**config.mk**
```make
export PLATFORM = asap7
export DESIGN_NAME = mesh_terminal_port
export DESIGN_NICKNAME = d
export VERILOG_FILES = /design/src/rtl/mesh_terminal_port.sv
export SDC_FILE = /design/constraint.sdc
export NUM_CORES = 1
export LEC_CHECK = 0
export ABC_AREA = 1
export BUFFER_PORTS_ARGS = -buffer_cell BUFx2_ASAP7_75t_R
export CORE_AREA = 2 2 34.6 34.8
export CORNER = BC
export DETAILED_ROUTE_END_ITERATION = 12
export DIE_AREA = 0 0 36.6 36.8
export GPL_TIMING_DRIVEN = 0
export MAX_ROUTING_LAYER = M5
export PLACE_DENSITY = 0.68
export SLEW_MARGIN = 25
export SYNTH_ARGS = -nofsm -noshare
export SYNTH_HDL_FRONTEND = slang
export SYNTH_SLANG_ARGS = --single-unit
```
**constraint.sdc**
```tcl
# times in ps, capacitances in fF
create_clock -name clk -period 690 [get_ports clk]
set_input_delay 103.5 -clock clk [delete_from_list [all_inputs] [get_ports clk]]
set_output_delay 103.5 -clock clk [all_outputs]
set_load 2 [all_outputs]
```
**src/rtl/mesh_terminal_port.sv**
```systemverilog
// mesh_terminal_port
// ------------------
// Terminal-side endpoint for one mesh_gnrtr interface.
//
// TX path: user packets (tx_valid/tx_ready) are formatted into the mesh
// packet layout and buffered in a FIFO. The head of the FIFO is presented to
// the mesh on data_out_i_in with pndng_i_in flagging non-empty; the mesh
// consumes the head by pulsing popin.
//
// RX path: when the mesh raises pndng, a four-state FSM issues a single pop
// pulse, captures data_out, checks the destination against MY_ROW/MY_COL,
// waits one guard cycle so the mesh can update pndng, then holds the packet
// on rx_data/rx_valid until the user accepts it with rx_ready.
//
// Handshakes: a transfer happens on a rising clk edge where the offering
// side's valid and the receiving side's ready are both high. tx_valid may be
// held across cycles; rx_valid stays high until rx_ready is seen at an edge.
//
// Packet layout (MSB first):
//   [pckg_sz-1 -: 8]  nxt_jmp (broadcast value or 8'h00)
//   [pckg_sz-9 -: 4]  row
//   [pckg_sz-13 -: 4] col
//   [pckg_sz-17]      mode
//   [pckg_sz-18:0]    payload
//
// Ports:
//   clk, reset                       clock, synchronous active-low reset
//   tx_valid/tx_ready                user TX handshake
//   tx_bcast/tx_row/tx_col/tx_mode/tx_payload   TX packet fields
//   data_out_i_in/pndng_i_in/popin   TX FIFO head toward the mesh
//   data_out/pndng/pop               packet from the mesh and consume pulse
//   rx_valid/rx_ready/rx_data        user RX handshake and captured packet
//   rx_misroute                      captured packet not addressed here
//   tx_cnt/rx_cnt/err_cnt            saturating 16-bit statistics
module mesh_terminal_port #(
    parameter int unsigned pckg_sz    = 40,
    parameter int unsigned fifo_depth = 16,
    parameter logic [3:0]  MY_ROW     = 4'd1,
    parameter logic [3:0]  MY_COL     = 4'd1,
    parameter logic [7:0]  broadcast  = 8'hFF
) (
    input  logic               clk,
    input  logic               reset,
    // user TX side
    input  logic               tx_valid,
    output logic               tx_ready,
    input  logic               tx_bcast,
    input  logic [3:0]         tx_row,
    input  logic [3:0]         tx_col,
    input  logic               tx_mode,
    input  logic [pckg_sz-18:0] tx_payload,
    // mesh side of the TX FIFO
    output logic [pckg_sz-1:0] data_out_i_in,
    output logic               pndng_i_in,
    input  logic               popin,
    // mesh delivery toward this terminal
    input  logic [pckg_sz-1:0] data_out,
    input  logic               pndng,
    output logic               pop,
    // user RX side
    output logic               rx_valid,
    input  logic               rx_ready,
    output logic [pckg_sz-1:0] rx_data,
    output logic               rx_misroute,
    // statistics
    output logic [15:0]        tx_cnt,
    output logic [15:0]        rx_cnt,
    output logic [15:0]        err_cnt
);

    localparam int unsigned AW = $clog2(fifo_depth);
    localparam logic [AW:0] DEPTH_C = (AW+1)'(fifo_depth);

    // Saturating add used by all three statistics counters.
    function automatic logic [15:0] sat_add(input logic [15:0] v, input logic [1:0] inc);
        logic [16:0] s;
        s = {1'b0, v} + {15'b0, inc};
        return s[16] ? 16'hFFFF : s[15:0];
    endfunction

    // ------------------------------------------------------------------
    // TX FIFO
    // ------------------------------------------------------------------
    logic [pckg_sz-1:0] mem_q [fifo_depth];
    logic [AW-1:0]      wr_ptr_q, rd_ptr_q;
    logic [AW:0]        occ_q;

    logic               fifo_full, fifo_empty;
    logic               tx_push, tx_pop, tx_underflow;
    logic [pckg_sz-1:0] tx_pkt;

    assign fifo_full    = (occ_q == DEPTH_C);
    assign fifo_empty   = (occ_q == '0);
    // Push is gated by full only, so a pop in the full cycle cannot admit
    // a push until the following cycle.
    assign tx_push      = tx_valid && !fifo_full;
    assign tx_pop       = popin && !fifo_empty;
    assign tx_underflow = popin && fifo_empty;

    assign tx_pkt = {(tx_bcast ? broadcast : 8'h00), tx_row, tx_col, tx_mode, tx_payload};

    assign tx_ready      = !fifo_full;
    assign pndng_i_in    = !fifo_empty;
    assign data_out_i_in = fifo_empty ? '0 : mem_q[rd_ptr_q];

    // Storage needs no reset: an empty FIFO never exposes its contents.
    always_ff @(posedge clk) begin
        if (tx_push) begin
            mem_q[wr_ptr_q] <= tx_pkt;
        end
    end

    always_ff @(posedge clk) begin
        if (!reset) begin
            wr_ptr_q <= '0;
            rd_ptr_q <= '0;
            occ_q    <= '0;
        end else begin
            if (tx_push) wr_ptr_q <= wr_ptr_q + AW'(1);
            if (tx_pop)  rd_ptr_q <= rd_ptr_q + AW'(1);
            case ({tx_push, tx_pop})
                2'b10:   occ_q <= occ_q + 1'b1;
                2'b01:   occ_q <= occ_q - 1'b1;
                default: occ_q <= occ_q;
            endcase
        end
    end

    // ------------------------------------------------------------------
    // RX FSM
    // ------------------------------------------------------------------
    typedef enum logic [1:0] {
        RX_IDLE = 2'd0,
        RX_POP  = 2'd1,
        RX_GAP  = 2'd2,
        RX_HOLD = 2'd3
    } rx_state_e;

    rx_state_e rx_state_q, rx_state_d;
    logic      rx_capture;

    always_ff @(posedge clk) begin
        if (!reset) begin
            rx_state_q <= RX_IDLE;
        end else begin
            rx_state_q <= rx_state_d;
        end
    end

    always_comb begin
        rx_state_d = rx_state_q;
        pop        = 1'b0;
        rx_valid   = 1'b0;
        rx_capture = 1'b0;
        case (rx_state_q)
            RX_IDLE: begin
                if (pndng) rx_state_d = RX_POP;
            end
            RX_POP: begin
                pop        = 1'b1;
                rx_capture = 1'b1;
                rx_state_d = RX_GAP;
            end
            // Guard cycle: the mesh sees pop at the end of RX_POP and needs
            // one cycle before its pndng reflects the next packet.
            RX_GAP: begin
                rx_state_d = RX_HOLD;
            end
            RX_HOLD: begin
                rx_valid = 1'b1;
                if (rx_ready) rx_state_d = RX_IDLE;
            end
            default: rx_state_d = RX_IDLE;
        endcase
    end

    // Destination check of the packet currently offered by the mesh.
    logic [7:0] in_jmp;
    logic [3:0] in_row, in_col;
    logic       in_misroute;

    assign in_jmp      = data_out[pckg_sz-1 -: 8];
    assign in_row      = data_out[pckg_sz-9 -: 4];
    assign in_col      = data_out[pckg_sz-13 -: 4];
    assign in_misroute = (in_jmp != broadcast) && ((in_row != MY_ROW) || (in_col != MY_COL));

    // ------------------------------------------------------------------
    // Captured packet and statistics
    // ------------------------------------------------------------------
    logic [pckg_sz-1:0] rx_data_q;
    logic               rx_mis_q;
    logic [15:0]        tx_cnt_q, rx_cnt_q, err_cnt_q;
    logic [1:0]         err_inc;

    // Misroute and underflow are independent sources; both can land in
    // the same cycle.
    assign err_inc = {1'b0, rx_capture && in_misroute} + {1'b0, tx_underflow};

    always_ff @(posedge clk) begin
        if (!reset) begin
            rx_data_q <= '0;
            rx_mis_q  <= 1'b0;
            tx_cnt_q  <= '0;
            rx_cnt_q  <= '0;
            err_cnt_q <= '0;
        end else begin
            if (rx_capture) begin
                rx_data_q <= data_out;
                rx_mis_q  <= in_misroute;
                rx_cnt_q  <= sat_add(rx_cnt_q, 2'd1);
            end
            if (tx_pop) tx_cnt_q <= sat_add(tx_cnt_q, 2'd1);
            err_cnt_q <= sat_add(err_cnt_q, err_inc);
        end
    end

    assign rx_data     = rx_data_q;
    assign rx_misroute = rx_mis_q;
    assign tx_cnt      = tx_cnt_q;
    assign rx_cnt      = rx_cnt_q;
    assign err_cnt     = err_cnt_q;

endmodule

```
======== Yosys cells after proc, flatten, opt, wreduce, memory -nomap -nowiden ========
Memories as Yosys holds them, arrays and structs flattened. A register that Yosys moved wholly into a read port is not among the register bits.
Cells that the tools add are included.
word-level totals
  register bits after elaboration ......... 104
  RAM bits ................................ 640
  bits of input ports ..................... 79
  output and inout bits ................... 133
  logic and storage cells ................. 56
  memories ................................ 1
memory list
  memory  depth  bits a word  rd ports  clocked after Yosys merged registers in  write ports  line  source
  mem_q   16     40           1         1                                        1            84    logic [pckg_sz-1:0] mem_q [fifo_depth];
cells by class
  add/sub/neg operators ................... 8
  eq/ne operators ......................... 11
  mux-type cells .......................... 15
  reduce and logical (&&, ||, !) cells .... 12
operators with widths
  cell                                                                count
  16-bit two-way mux                                                  3
  40-bit two-way mux                                                  1
  16-bit by 1-bit adder with 17-bit output, second input constant     2
  16-bit by 2-bit adder with 17-bit output                            1
  5-bit one-hot mux with 2 select lines                               1
  4-bit by 1-bit adder with 4-bit output, second input constant       2
  4-bit two-way mux                                                   2
  8-bit two-way mux                                                   1
  4-bit by 1-bit != test with 1-bit output, second input constant     2
  8-bit != test, second input constant                                1
  2-bit one-hot mux with 4 select lines                               1
  2-bit == test, second input constant                                3
  5-bit by 1-bit adder with 5-bit output, second input constant       1
  5-bit == test, second input constant                                1
  1-bit logical AND                                                   5
  5-bit zero test                                                     1
  5-bit by 1-bit subtractor with 5-bit output, second input constant  1
  2-bit by 1-bit == test with 1-bit output, second input constant     2
  1-bit two-way mux                                                   4
  2-bit two-way mux                                                   2
  2-bit != test, second input constant                                2
  1-bit by 1-bit adder with 2-bit output                              1
  1-bit zero test                                                     2
  2-bit zero test                                                     1
  other kinds (3)                                                     3

======== Logic depth before layout (Yosys ltp) ========
Gate-level depths: netlist (run 1).
  depth in word-level cells ............... 7
  depth in mapped cells ................... 14

======== Least setup slack after synthesis (run 1) ========
Ideal clock, no wire load.
  path type ............................... input to register
  start ................................... input port data_out[29]
  end ..................................... register err_cnt_q[14] (netlist: err_cnt[14])
  data arrival time ....................... 322.8 ps
  required time ........................... 678.4 ps
  path slack .............................. 355.5 ps
  cell stages on the path ................. 13
  path buffers ............................ 0
  cells stage by stage .................... INVx1 > AND4x1 > AND3x1 > OR4x1 > INVx1 > FAx1 > NOR2x1 > NAND2x1 > NOR2x1 > AND3x1 > AND2x2 > INVx1 > AOI21x1
on the way
  word-level cells in the longest chain between the ends .. 7
RTL lines
  what                                      line  source
  start: declaration                        57    input logic [pckg_sz-1:0] data_out,
  4-bit by 1-bit != test with 1-bit output  185   assign in_misroute = (in_jmp != broadcast) && ((in_row != MY_ROW) || (in_col != MY_COL));
  1-bit logical OR                          185
  1-bit logical AND                         185
  1-bit logical AND                         197   assign err_inc = {1'b0, rx_capture && in_misroute} + {1'b0, tx_underflow};
  1-bit by 1-bit adder with 2-bit output    197
  16-bit by 2-bit adder with 17-bit output  77    s = {1'b0, v} + {15'b0, inc};
  16-bit two-way mux                        78    return s[16] ? 16'hFFFF : s[15:0];
  end signal: assignment                    213   err_cnt_q <= sat_add(err_cnt_q, err_inc);
  end: declaration                          192   logic [15:0] tx_cnt_q, rx_cnt_q, err_cnt_q;
Every way passes these cells.
A chain may end at the register's enable or synchronous reset.

==> impl_metrics.json, run 1 <==
{
  "outcome": "complete, no violations",
  "final_cell_area_sq_um": 461,
  "drive_gt1_share_pct": 35.7,
  "grt-ovfl-total": 0,
  "yosysWarnings": 1,
  "avgRoutedWirePerCell_microns": 3.15,
  "avgSynthCellArea_sq_um": 0.131,
  "cts_tree": "built",
  "final_nets": 3561,
  "path_max_fanout": 10,
  "tns_ps": 0,
  "p_per_area_nw_per_um2": 9270,
  "io_pins": 212,
  "die_w_microns": 36.6,
  "synth.most_common_cell": "AO21x1",
  "totalWireLength_mm": 12.0,
  "synth_seq_area_share_pct": 43.9,
  "h-tree-depth": 2,
  "track_usage_pct": 13.3,
  "drc": 0,
  "cts-root-buf": "BUFx8",
  "multi_input_area_sq_um": 207,
  "dieArea_sq_um": 1350,
  "grt_max_degree": 25,
  "fp.dieH_microns": 36.8,
  "synth_top_area_cell": "DFFHQNx1",
  "yosys-top-cells-area": "DFFHQNx1 44%, AO21x1 15%, OA21x2 15%",
  "dpl.hpwl_mm": 8.49,
  "timing.final.crit_period_ps": 463,
  "hold_class": "reg -> reg",
  "grt_pass1_vias": 26500,
  "rsz0062_at_grt": "false",
  "ys_types": 27,
  "worst_slew_pin_slew_ps": 82.1,
  "synth_nets": 3312,
  "p_leak_nw": 324,
  "path_class": "reg -> out",
  "slew_headroom_pct": 74.3,
  "rows": 120,
  "finalSetupViolCount": 0,
  "grt_pass1_wl_mm": 16.9,
  "max_clock_freq_mhz": 2160,
  "hold_viol": 0,
  "clkSinkCount": 636,
  "first_iter_violations": 513,
  "antenna_cells": 0,
  "clkLatencyLatePin_ps": 74,
  "fin_ws_ps": 227,
  "synth_top_area_share_pct": 43.9,
  "first_pass_iters": 4,
  "post_cts.repair.setup_buffers": 0,
  "core_region_area_sq_um": 1050,
  "drv_cap": 0,
  "synth_cells": 3230,
  "clk_pin_slew_ps": 14,
  "io_buffers": 211,
  "synth-seq-cells": 636,
  "clockBufferDepth": 3,
  "whs_ps": 35.9,
  "via_per_inst": 8.06,
  "ant_nets": 0,
  "start_util_pct": 40.1,
  "pre_cts_ws_ps": 306,
  "end_kind": "output port",
  "netlist_top_cells_count": "740 x AO21x1, 636 x DFFHQNx1, 630 x OA21x2, 577 x NAND2x1, 212 x BUFx2",
  "hold_buffers": 0,
  "num_vias": 30600,
  "gp_congestion": 0.659,
  "n_fill_cell": 5193,
  "regArea_sq_um": 185,
  "cts_buffers": 36,
  "critPathLaunchType": "flip-flop",
  "synth-async-reset-ratio_pct": 0,
  "cts_resized": 0,
  "skew_ps": 6.25,
  "place_area_sq_um": 446,
  "syn2layout_area_growth_pct": 9.21,
  "cp_data_arrival_time_ps": 360,
  "synthFlopType": "DFFHQNx1",
  "syn_area_sq_um": 422,
  "slew_violations": 0,
  "worst_ep_required_time_ps": 587,
  "peakVddDrop_mv": 6.44,
  "fin_crit_sh_pct": 67.1
}
## power breakdown
part	leakage, nW	switching, mW	total [mW]	internal, mW
sequential	85.4	0.107	1.76	1.65
clock	13.7	0.510	1.05	0.544
combinational	225	0.758	1.46	0.701
## registers in the layout, summed over array words and instances, names as in the netlist, named ones only
name         flops
rx_data         40
rx_state_q       2
rd_ptr_q         4
tx_cnt          16
rx_misroute      1
occ_q            5
err_cnt         16
wr_ptr_q         4
mem_q          528
rx_cnt          16
## per-layer routing
metal  routed length [microns]  part of all wire, %  global-route usage [%]  vias up
M7                           0                    0                       -        -
M6                           0                    0                       -        0
M5                         251                  2.1                    1.67        0
M4                        1670                   14                    4.22      161
M3                        5520                   46                    20.1     2050
M2                        4540                   38                    23.9    17100
M1                           -                    -                       -    11300
## worst max-delay path, stage by stage (launching register included)
cell	delay (ps)
DFFHQNx1	36
BUFx2	22
INVx1	20
BUFx2	35
BUFx2	37
AO21x1	21
AO21x1	16
AO21x1	14
AO21x1	22
AOI21x1	23
BUFx2	20
BUFx2	15
## per-stage QoR
stage          total power, mW  util, %  cells
2_1_floorplan             2.91        -   3230
3_3_place_gp              3.25     42.4   3742
3_5_place_dp              3.26     42.4   3742
4_1_cts                   4.28     43.8   3802
5_1_grt                   4.37     43.8   3802
6_report                  4.27     43.8   3802
## area by class of cell
class                      instances  share of cell area, %
clock buffer                      50                   2.87
inverter                         123                   1.17
timing repair buffer             211                   3.34
buffer                           289                   5.30
sequential                       636                   40.2
clock inverter                    10                  0.326
multi-input combinational       2182                   44.9
tap                              301                   1.90
## cell usage in the layout, fill, tap and decap left out, drive strengths merged, types with 4 or more instances in the layout
cell	netlist	routed
AND2	17	17
AND3	13	13
AND4	7	7
AO21	740	740
AOI21	77	77
BUF	289	550
DFFHQN	636	636
INV	123	130
NAND2	586	586
NAND3	10	10
NOR2	49	49
OA21	630	630
OA211	4	4
OAI21	13	13
XOR2	25	25
## logic make-up (layout without fill, tap and decap cells)
logic type	count (synthesis)	count (layout)	synth area share, %
fa+ha+maj	3	3	0.145
xor+xnor	27	27	1.03
compound gates	1464	1464	33.1
buf+inv	412	683	7.07
simple gates	688	688	14.7
flops	636	636	43.9
## path summary, 6_finish.rpt
path | to | slack [ps] | startpoint | cells after the start
worst min-delay path | tx_cnt[14]$_SDFFE_PN0P_ | 36 | tx_cnt[15]$_SDFFE_PN0P_ | 1
worst max register to register | err_cnt[0]$_SDFF_PN0_ | 386 | occ_q[2]$_SDFFE_PN0P_ | 11
worst min register to register | tx_cnt[14]$_SDFFE_PN0P_ | 36 | tx_cnt[15]$_SDFFE_PN0P_ | 1
worst max-delay path | data_out_i_in[38] | 227 | flip-flop | 11
Note: power is estimated with default switching activity, not from simulation.
==> run 2, diff against run 1 <==
--- a/config.mk
+++ b/config.mk
@@ -13,7 +13,7 @@
 export DIE_AREA = 0 0 36.6 36.8
 export GPL_TIMING_DRIVEN = 0
 export MAX_ROUTING_LAYER = M5
-export PLACE_DENSITY = 0.68
+export PLACE_DENSITY = 0.71
 export SLEW_MARGIN = 25
 export SYNTH_ARGS = -nofsm -noshare
 export SYNTH_HDL_FRONTEND = slang
==> constraint.sdc (replaced) <==
# times in ps, capacitances in fF
create_clock -name clk -period 405 [get_ports clk]
set_input_delay 60.75 -clock clk [delete_from_list [all_inputs] [get_ports clk]]
set_output_delay 60.75 -clock clk [all_outputs]
set_load 2 [all_outputs]
==> run 2 against run 1 <==
Against the previous run: via count increased by 1.7%; sequential share of layout area shrank 0.39 points; count of clock-buffer cells in the layout grew 5; sequential power increased by 70%.
==> impl_metrics.json, run 2 (same netlist as run 1, synthesis figures left out) <==
{
  "outcome": "complete, no violations",
  "seqPwrFrac_pct": 40.5,
  "worst_ep_required_time_ps": 344,
  "p_clk_share_pct": 25.7,
  "final_cells": 3846,
  "p_switching_mw": 2.36,
  "die_w_microns": 36.6,
  "use_m3_pct": 20.3,
  "end_kind": "output port",
  "drv_cap": 0,
  "rows": 120,
  "clkSinkCount": 636,
  "top_register": "mem_q",
  "slew_headroom_pct": 74.2,
  "finalSetupViolCount": 0,
  "io_pins": 212,
  "drc": 0,
  "drive_gt1_share_pct": 36.6,
  "hold_viol": 0,
  "first_pass_iters": 4,
  "grt.m4_usage_pct": 4.42,
  "p_per_area_nw_per_um2": 15900,
  "dpl.hpwl_mm": 8.42,
  "cts_buffers": 36,
  "swShare_pct": 31.9,
  "io_buffers": 211,
  "skew_ps": 7.40,
  "fin_crit_sh_pct": 96.6,
  "pre_cts_ws_ps": 69.4,
  "clk_pin_slew_ps": 17,
  "via_per_inst": 8.10,
  "max_clock_freq_mhz": 2550,
  "dpl.cell_count": 3742,
  "avgRoutedWirePerCell_microns": 3.13,
  "num_vias": 31100,
  "clockBufferDepth": 3,
  "p_comb_share_pct": 33.8,
  "cts_tree": "built",
  "tns_ps": 0,
  "path_class": "reg -> out",
  "core_region_area_sq_um": 1050,
  "worst_slew_pin_slew_ps": 82.6,
  "critPathLaunchType": "flip-flop",
  "timing.final.crit_period_ps": 391,
  "worstPathCellList": "BUFx2 -> INVx2 -> BUFx4f -> BUFx3 -> AO21x1 -> AO21x1 -> AO21x1 -> AO21x1 -> AOI21x1 -> BUFx2 -> BUFx2",
  "hold_class": "in -> reg",
  "final_nets": 3605,
  "antenna_cells": 0,
  "cp_data_arrival_time_ps": 331,
  "ant_nets": 0,
  "use_m2_pct": 23.9,
  "fp.dieH_microns": 36.8,
  "power.internal_mw": 5.05,
  "p_leak_nw": 328,
  "final_cell_mix": "740 x AO21x1, 636 x DFFHQNx1, 630 x OA21x2",
  "cp_common_cell": "AO21x1",
  "grt_pass1_wl_mm": 17.0,
  "cts-root-buf": "BUFx8",
  "grt_max_degree": 25,
  "totalWireLength_mm": 12.0,
  "grt_pass1_vias": 27100,
  "clkLatencyLatePin_ps": 76,
  "fin_ws_ps": 13.6,
  "critPathSlowestCell": "DFFHQNx1",
  "grt-ovfl-total": 0,
  "largest_register_ffs": 528,
  "peakVddDrop_mv": 9.78,
  "dieArea_sq_um": 1350,
  "final_common_cell": "AO21x1",
  "rsz0062_at_grt": "false",
  "slowest_delay_ps": 36,
  "grt-busiest-layer": "M2",
  "syn2layout_area_growth_pct": 10.3,
  "h-tree-depth": 2,
  "start_util_pct": 40.1,
  "slew_violations": 0,
  "first_iter_violations": 717,
  "path_max_fanout": 10,
  "gp_congestion": 0.657,
  "track_usage_pct": 13.4
}
[run 2: cell types whose count changed in the layout (fill, tap and decap cells not counted), moves of 2 or more]
cell / change
BUFx4f: +5
BUFx2: +38
BUFx3: +5
INVx3: -6
BUFx24: +4
BUFx12: -2
[run 2: metal layers]
layer  wire (microns)  vias up
M7                  0        -
M1                  -    11400
M6                  0        0
M5                254        0
M3               5560     2245
M4               1850      201
M2               4360    17300
[run 2: through the flow]
| step | util, % | cell area, sq um | power [mW] | hold slack [ps] |
|---|---|---|---|---|
| floorplan | - | 422 | 4.96 | 35.1 |
| global placement | 42.4 | 446 | 5.54 | 35.8 |
| detailed placement | 42.4 | 446 | 5.55 | 36.0 |
| CTS | 44.2 | 466 | 7.40 | 0.106 |
| global route | 44.2 | 466 | 7.57 | 0.979 |
| finish | 44.2 | 466 | 7.41 | 5.68 |
[run 2: critical path, delay by kind of cell (launching register included)]
| kind | cells | cell delay, ps |
|---|---|---|
| AO/OA/AOI/OAI | 5 | 91 |
| buffers and inverters | 6 | 120 |
| flip-flops | 1 | 36 |
[run 2: layout make-up]
type                       instances  area (sq um)
buffer                           289          24.6
inverter                         123          5.39
tap                              301          8.78
timing repair buffer             255          18.6
clock buffer                      55          14.6
fill                            5098           587
multi-input combinational       2182           207
clock inverter                     5          1.30
sequential                       636           185
[run 2: final timing paths]
check	startpoint	endpoint	slack, ps	cells after the start
max	flip-flop	data_out_i_in[36]	14	11
min	tx_payload[6]	mem_q[15][6]$_DFFE_PP_	6	2
max reg2reg	occ_q[2]$_SDFFE_PN0P_	err_cnt[9]$_SDFF_PN0_	105	11
min reg2reg	tx_cnt[15]$_SDFFE_PN0P_	tx_cnt[14]$_SDFFE_PN0P_	32	1
[run 2: what timing repair did]
action	in CTS	in global routing
pin swaps	0	1
setup endpoints to repair	8	7
hold buffers	44	0
endpoints found under the hold margin	47	0
setup buffers	0	0
gates resized for setup	3	7
[run 2: power by group through the flow]
stage / Sequential (mW) / Clock (mW) / Combinational [mW]
after global placement: 3.08 / 0 / 2.46
after global routing: 3.01 / 1.97 / 2.59
final: 3.00 / 1.91 / 2.50
after CTS: 3.00 / 1.91 / 2.49
after floorplan: 3.06 / 0 / 1.89
after detailed placement: 3.08 / 0 / 2.47
==> run 3, diff against run 2 <==
==> constraint.sdc (replaced) <==
# times in ps, capacitances in fF
create_clock -name clk -period 405 [get_ports clk]
set_input_delay 60.75 -clock clk [delete_from_list [all_inputs] [get_ports clk]]
set_output_delay 60.75 -clock clk [all_outputs]
set_load 10 [all_outputs]
==> run 3 against run 2 <==
Against the previous run: register-to-register slack about the same; combinational power increased by 22%; die area unchanged; total power increased by 7.3%; worst hold slack about the same; routed wire length increased by 0.12%; count of clock-buffer cells in the layout unchanged; sequential cell count unchanged; critical path depth decreased by 2; non-clock buffer count unchanged; fmax decreased by 0.24%; via count increased by 0.13%.
==> impl_metrics.json, run 3 (same netlist as run 1, synthesis figures left out) <==
{
  "via_per_inst": 8.11,
  "r2r_start": "occ_q[2]$_SDFFE_PN0P_",
  "top_register": "mem_q",
  "worst_slew_pin_slew_ps": 81.2,
  "reg2reg_depth": 11,
  "drive_gt1_share_pct": 36.6,
  "clkSinkCount": 636,
  "totalWireLength_mm": 12.0,
  "final_nets": 3605,
  "clockBufferDepth": 3,
  "finalSetupViolCount": 0,
  "dpl.cell_count": 3742,
  "rsz0062_at_grt": "false",
  "antenna_cells": 0,
  "p_comb_share_pct": 38.3,
  "grt_pass1_vias": 27100,
  "final_common_cell": "AO21x1",
  "hold_end": "mem_q[13][22]$_DFFE_PP_",
  "post_cts.repair.setup_buffers": 0,
  "timing.final.crit_period_ps": 392,
  "io_buffers": 211,
  "critPathLaunchType": "flip-flop",
  "hold_viol": 0,
  "whs_ps": 5.67,
  "slew_headroom_pct": 74.6,
  "fp.dieH_microns": 36.8,
  "path_class": "reg -> out",
  "worst_ep_required_time_ps": 344,
  "final_cell_mix": "740 x AO21x1, 636 x DFFHQNx1, 630 x OA21x2",
  "largest_register_ffs": 528,
  "core_region_area_sq_um": 1050,
  "worstPathCellList": "BUFx2 -> BUFx2 -> AO21x1 -> AO21x1 -> AO21x1 -> AO21x1 -> AOI21x1 -> BUFx2 -> BUFx3",
  "skew_ps": 7.59,
  "pre_cts_ws_ps": 60.6,
  "p_switching_mw": 2.88,
  "syn2layout_area_growth_pct": 10.4,
  "first_pass_iters": 4,
  "path_max_fanout": 10,
  "track_usage_pct": 13.4,
  "grt-ovfl-total": 0,
  "tns_ps": 0,
  "drc": 0,
  "end_kind": "output port",
  "clk_pin_slew_ps": 16,
  "hold_class": "in -> reg",
  "start_util_pct": 40.1,
  "slowest_delay_ps": 49,
  "min_path_cells": 2,
  "fin_crit_sh_pct": 96.9,
  "critPathSlowestCell": "DFFHQNx1",
  "slew_violations": 0,
  "clkLatencyLatePin_ps": 76,
  "num_vias": 31200,
  "cts_tree": "built",
  "grt_pass1_wl_mm": 17.1,
  "ff2ff_setup_slack_ps": 105,
  "gp_congestion": 0.657,
  "max_clock_freq_mhz": 2550,
  "first_iter_violations": 728,
  "peakVddDrop_mv": 11.6,
  "cp_common_cell": "AO21x1",
  "dpl.hpwl_mm": 8.42,
  "p_per_area_nw_per_um2": 17100,
  "hp-start": "tx_payload[22]",
  "dieArea_sq_um": 1350,
  "cts_buffers": 36,
  "rows": 120,
  "cts-root-buf": "BUFx8",
  "cp_data_arrival_time_ps": 332,
  "ant_nets": 0,
  "p_leak_nw": 328,
  "p_clk_share_pct": 24.0,
  "io_pins": 212,
  "die_w_microns": 36.6,
  "outcome": "complete, no violations",
  "avgRoutedWirePerCell_microns": 3.13,
  "seqPwrFrac_pct": 37.8,
  "power.internal_mw": 5.07,
  "fin_ws_ps": 12.7,
  "final_cells": 3846,
  "swShare_pct": 36.2,
  "r2r-end": "err_cnt[9]$_SDFF_PN0_",
  "h-tree-depth": 2,
  "drv_cap": 0,
  "grt_max_degree": 25
}
## run 3: cell count changes in the layout (fill, tap and decap cells not counted)
cell    change
BUFx2      -13
BUFx3      +11
BUFx6f      +2
## run 3: stage by stage
stage                     power (mW)  cell area (sq um)  utilization, %
after detailed placement        6.08                446            42.4
final                           7.95                466            44.3
after global placement          6.07                446            42.4
after CTS                       7.93                466            44.2
after floorplan                 5.48                422               -
after global routing            8.11                466            44.3
## run 3: critical path: cells and delay by family (launching register included)
family	cells	cell delay, ps
flops	1	49
compound gates	5	93
buf+inv	4	105
## run 3: worst max-delay path by stage
stage,startpoint,end,slack (ps),depth (start not counted)
2_1_floorplan,flip-flop,data_out_i_in[33],87,10
3_3_place_gp,flip-flop,data_out_i_in[34],63,11
3_5_place_dp,flip-flop,data_out_i_in[35],61,11
4_1_cts,flip-flop,data_out_i_in[35],0.07,11
5_1_grt,flip-flop,data_out_i_in[36],3,10
6_report,flip-flop,data_out_i_in[36],13,9
## run 3: metal layers
layer	up-vias	routed length, microns	GRT usage, %
M1	11400	-	-
M2	17300	4400	23.9
M3	2277	5560	20.3
M4	202	1810	4.42
M5	0	261	1.70
M6	0	0	-
M7	-	0	-
## run 3: layout make-up
| cell class | instances | area, sq um |
|---|---|---|
| inverters | 123 | 5.39 |
| multi-input cells | 2182 | 207 |
| repair buffers | 255 | 18.7 |
| plain buffers | 289 | 24.8 |
| flip-flops and latches | 636 | 185 |
| well taps | 301 | 8.78 |
| clock buffers | 55 | 14.6 |
| fillers | 5099 | 587 |
| clock inverters | 5 | 1.30 |
## run 3: power by group through the flow
stage / combinational, mW / clock (mW) / sequential (mW)
floorplan: 2.41 / 0 / 3.06
global placement: 2.99 / 0 / 3.08
detailed placement: 2.99 / 0 / 3.08
CTS: 3.02 / 1.91 / 3.00
global route: 3.13 / 1.97 / 3.01
finish: 3.04 / 1.91 / 3.00
## run 3: what timing repair did
| action | in CTS | in global routing |
|---|---|---|
| endpoints found under the setup margin | 8 | 7 |
| hold endpoints to repair | 47 | 0 |
| pin swaps | 1 | 1 |
| gates resized for setup | 12 | 15 |
| hold buffers | 44 | 0 |
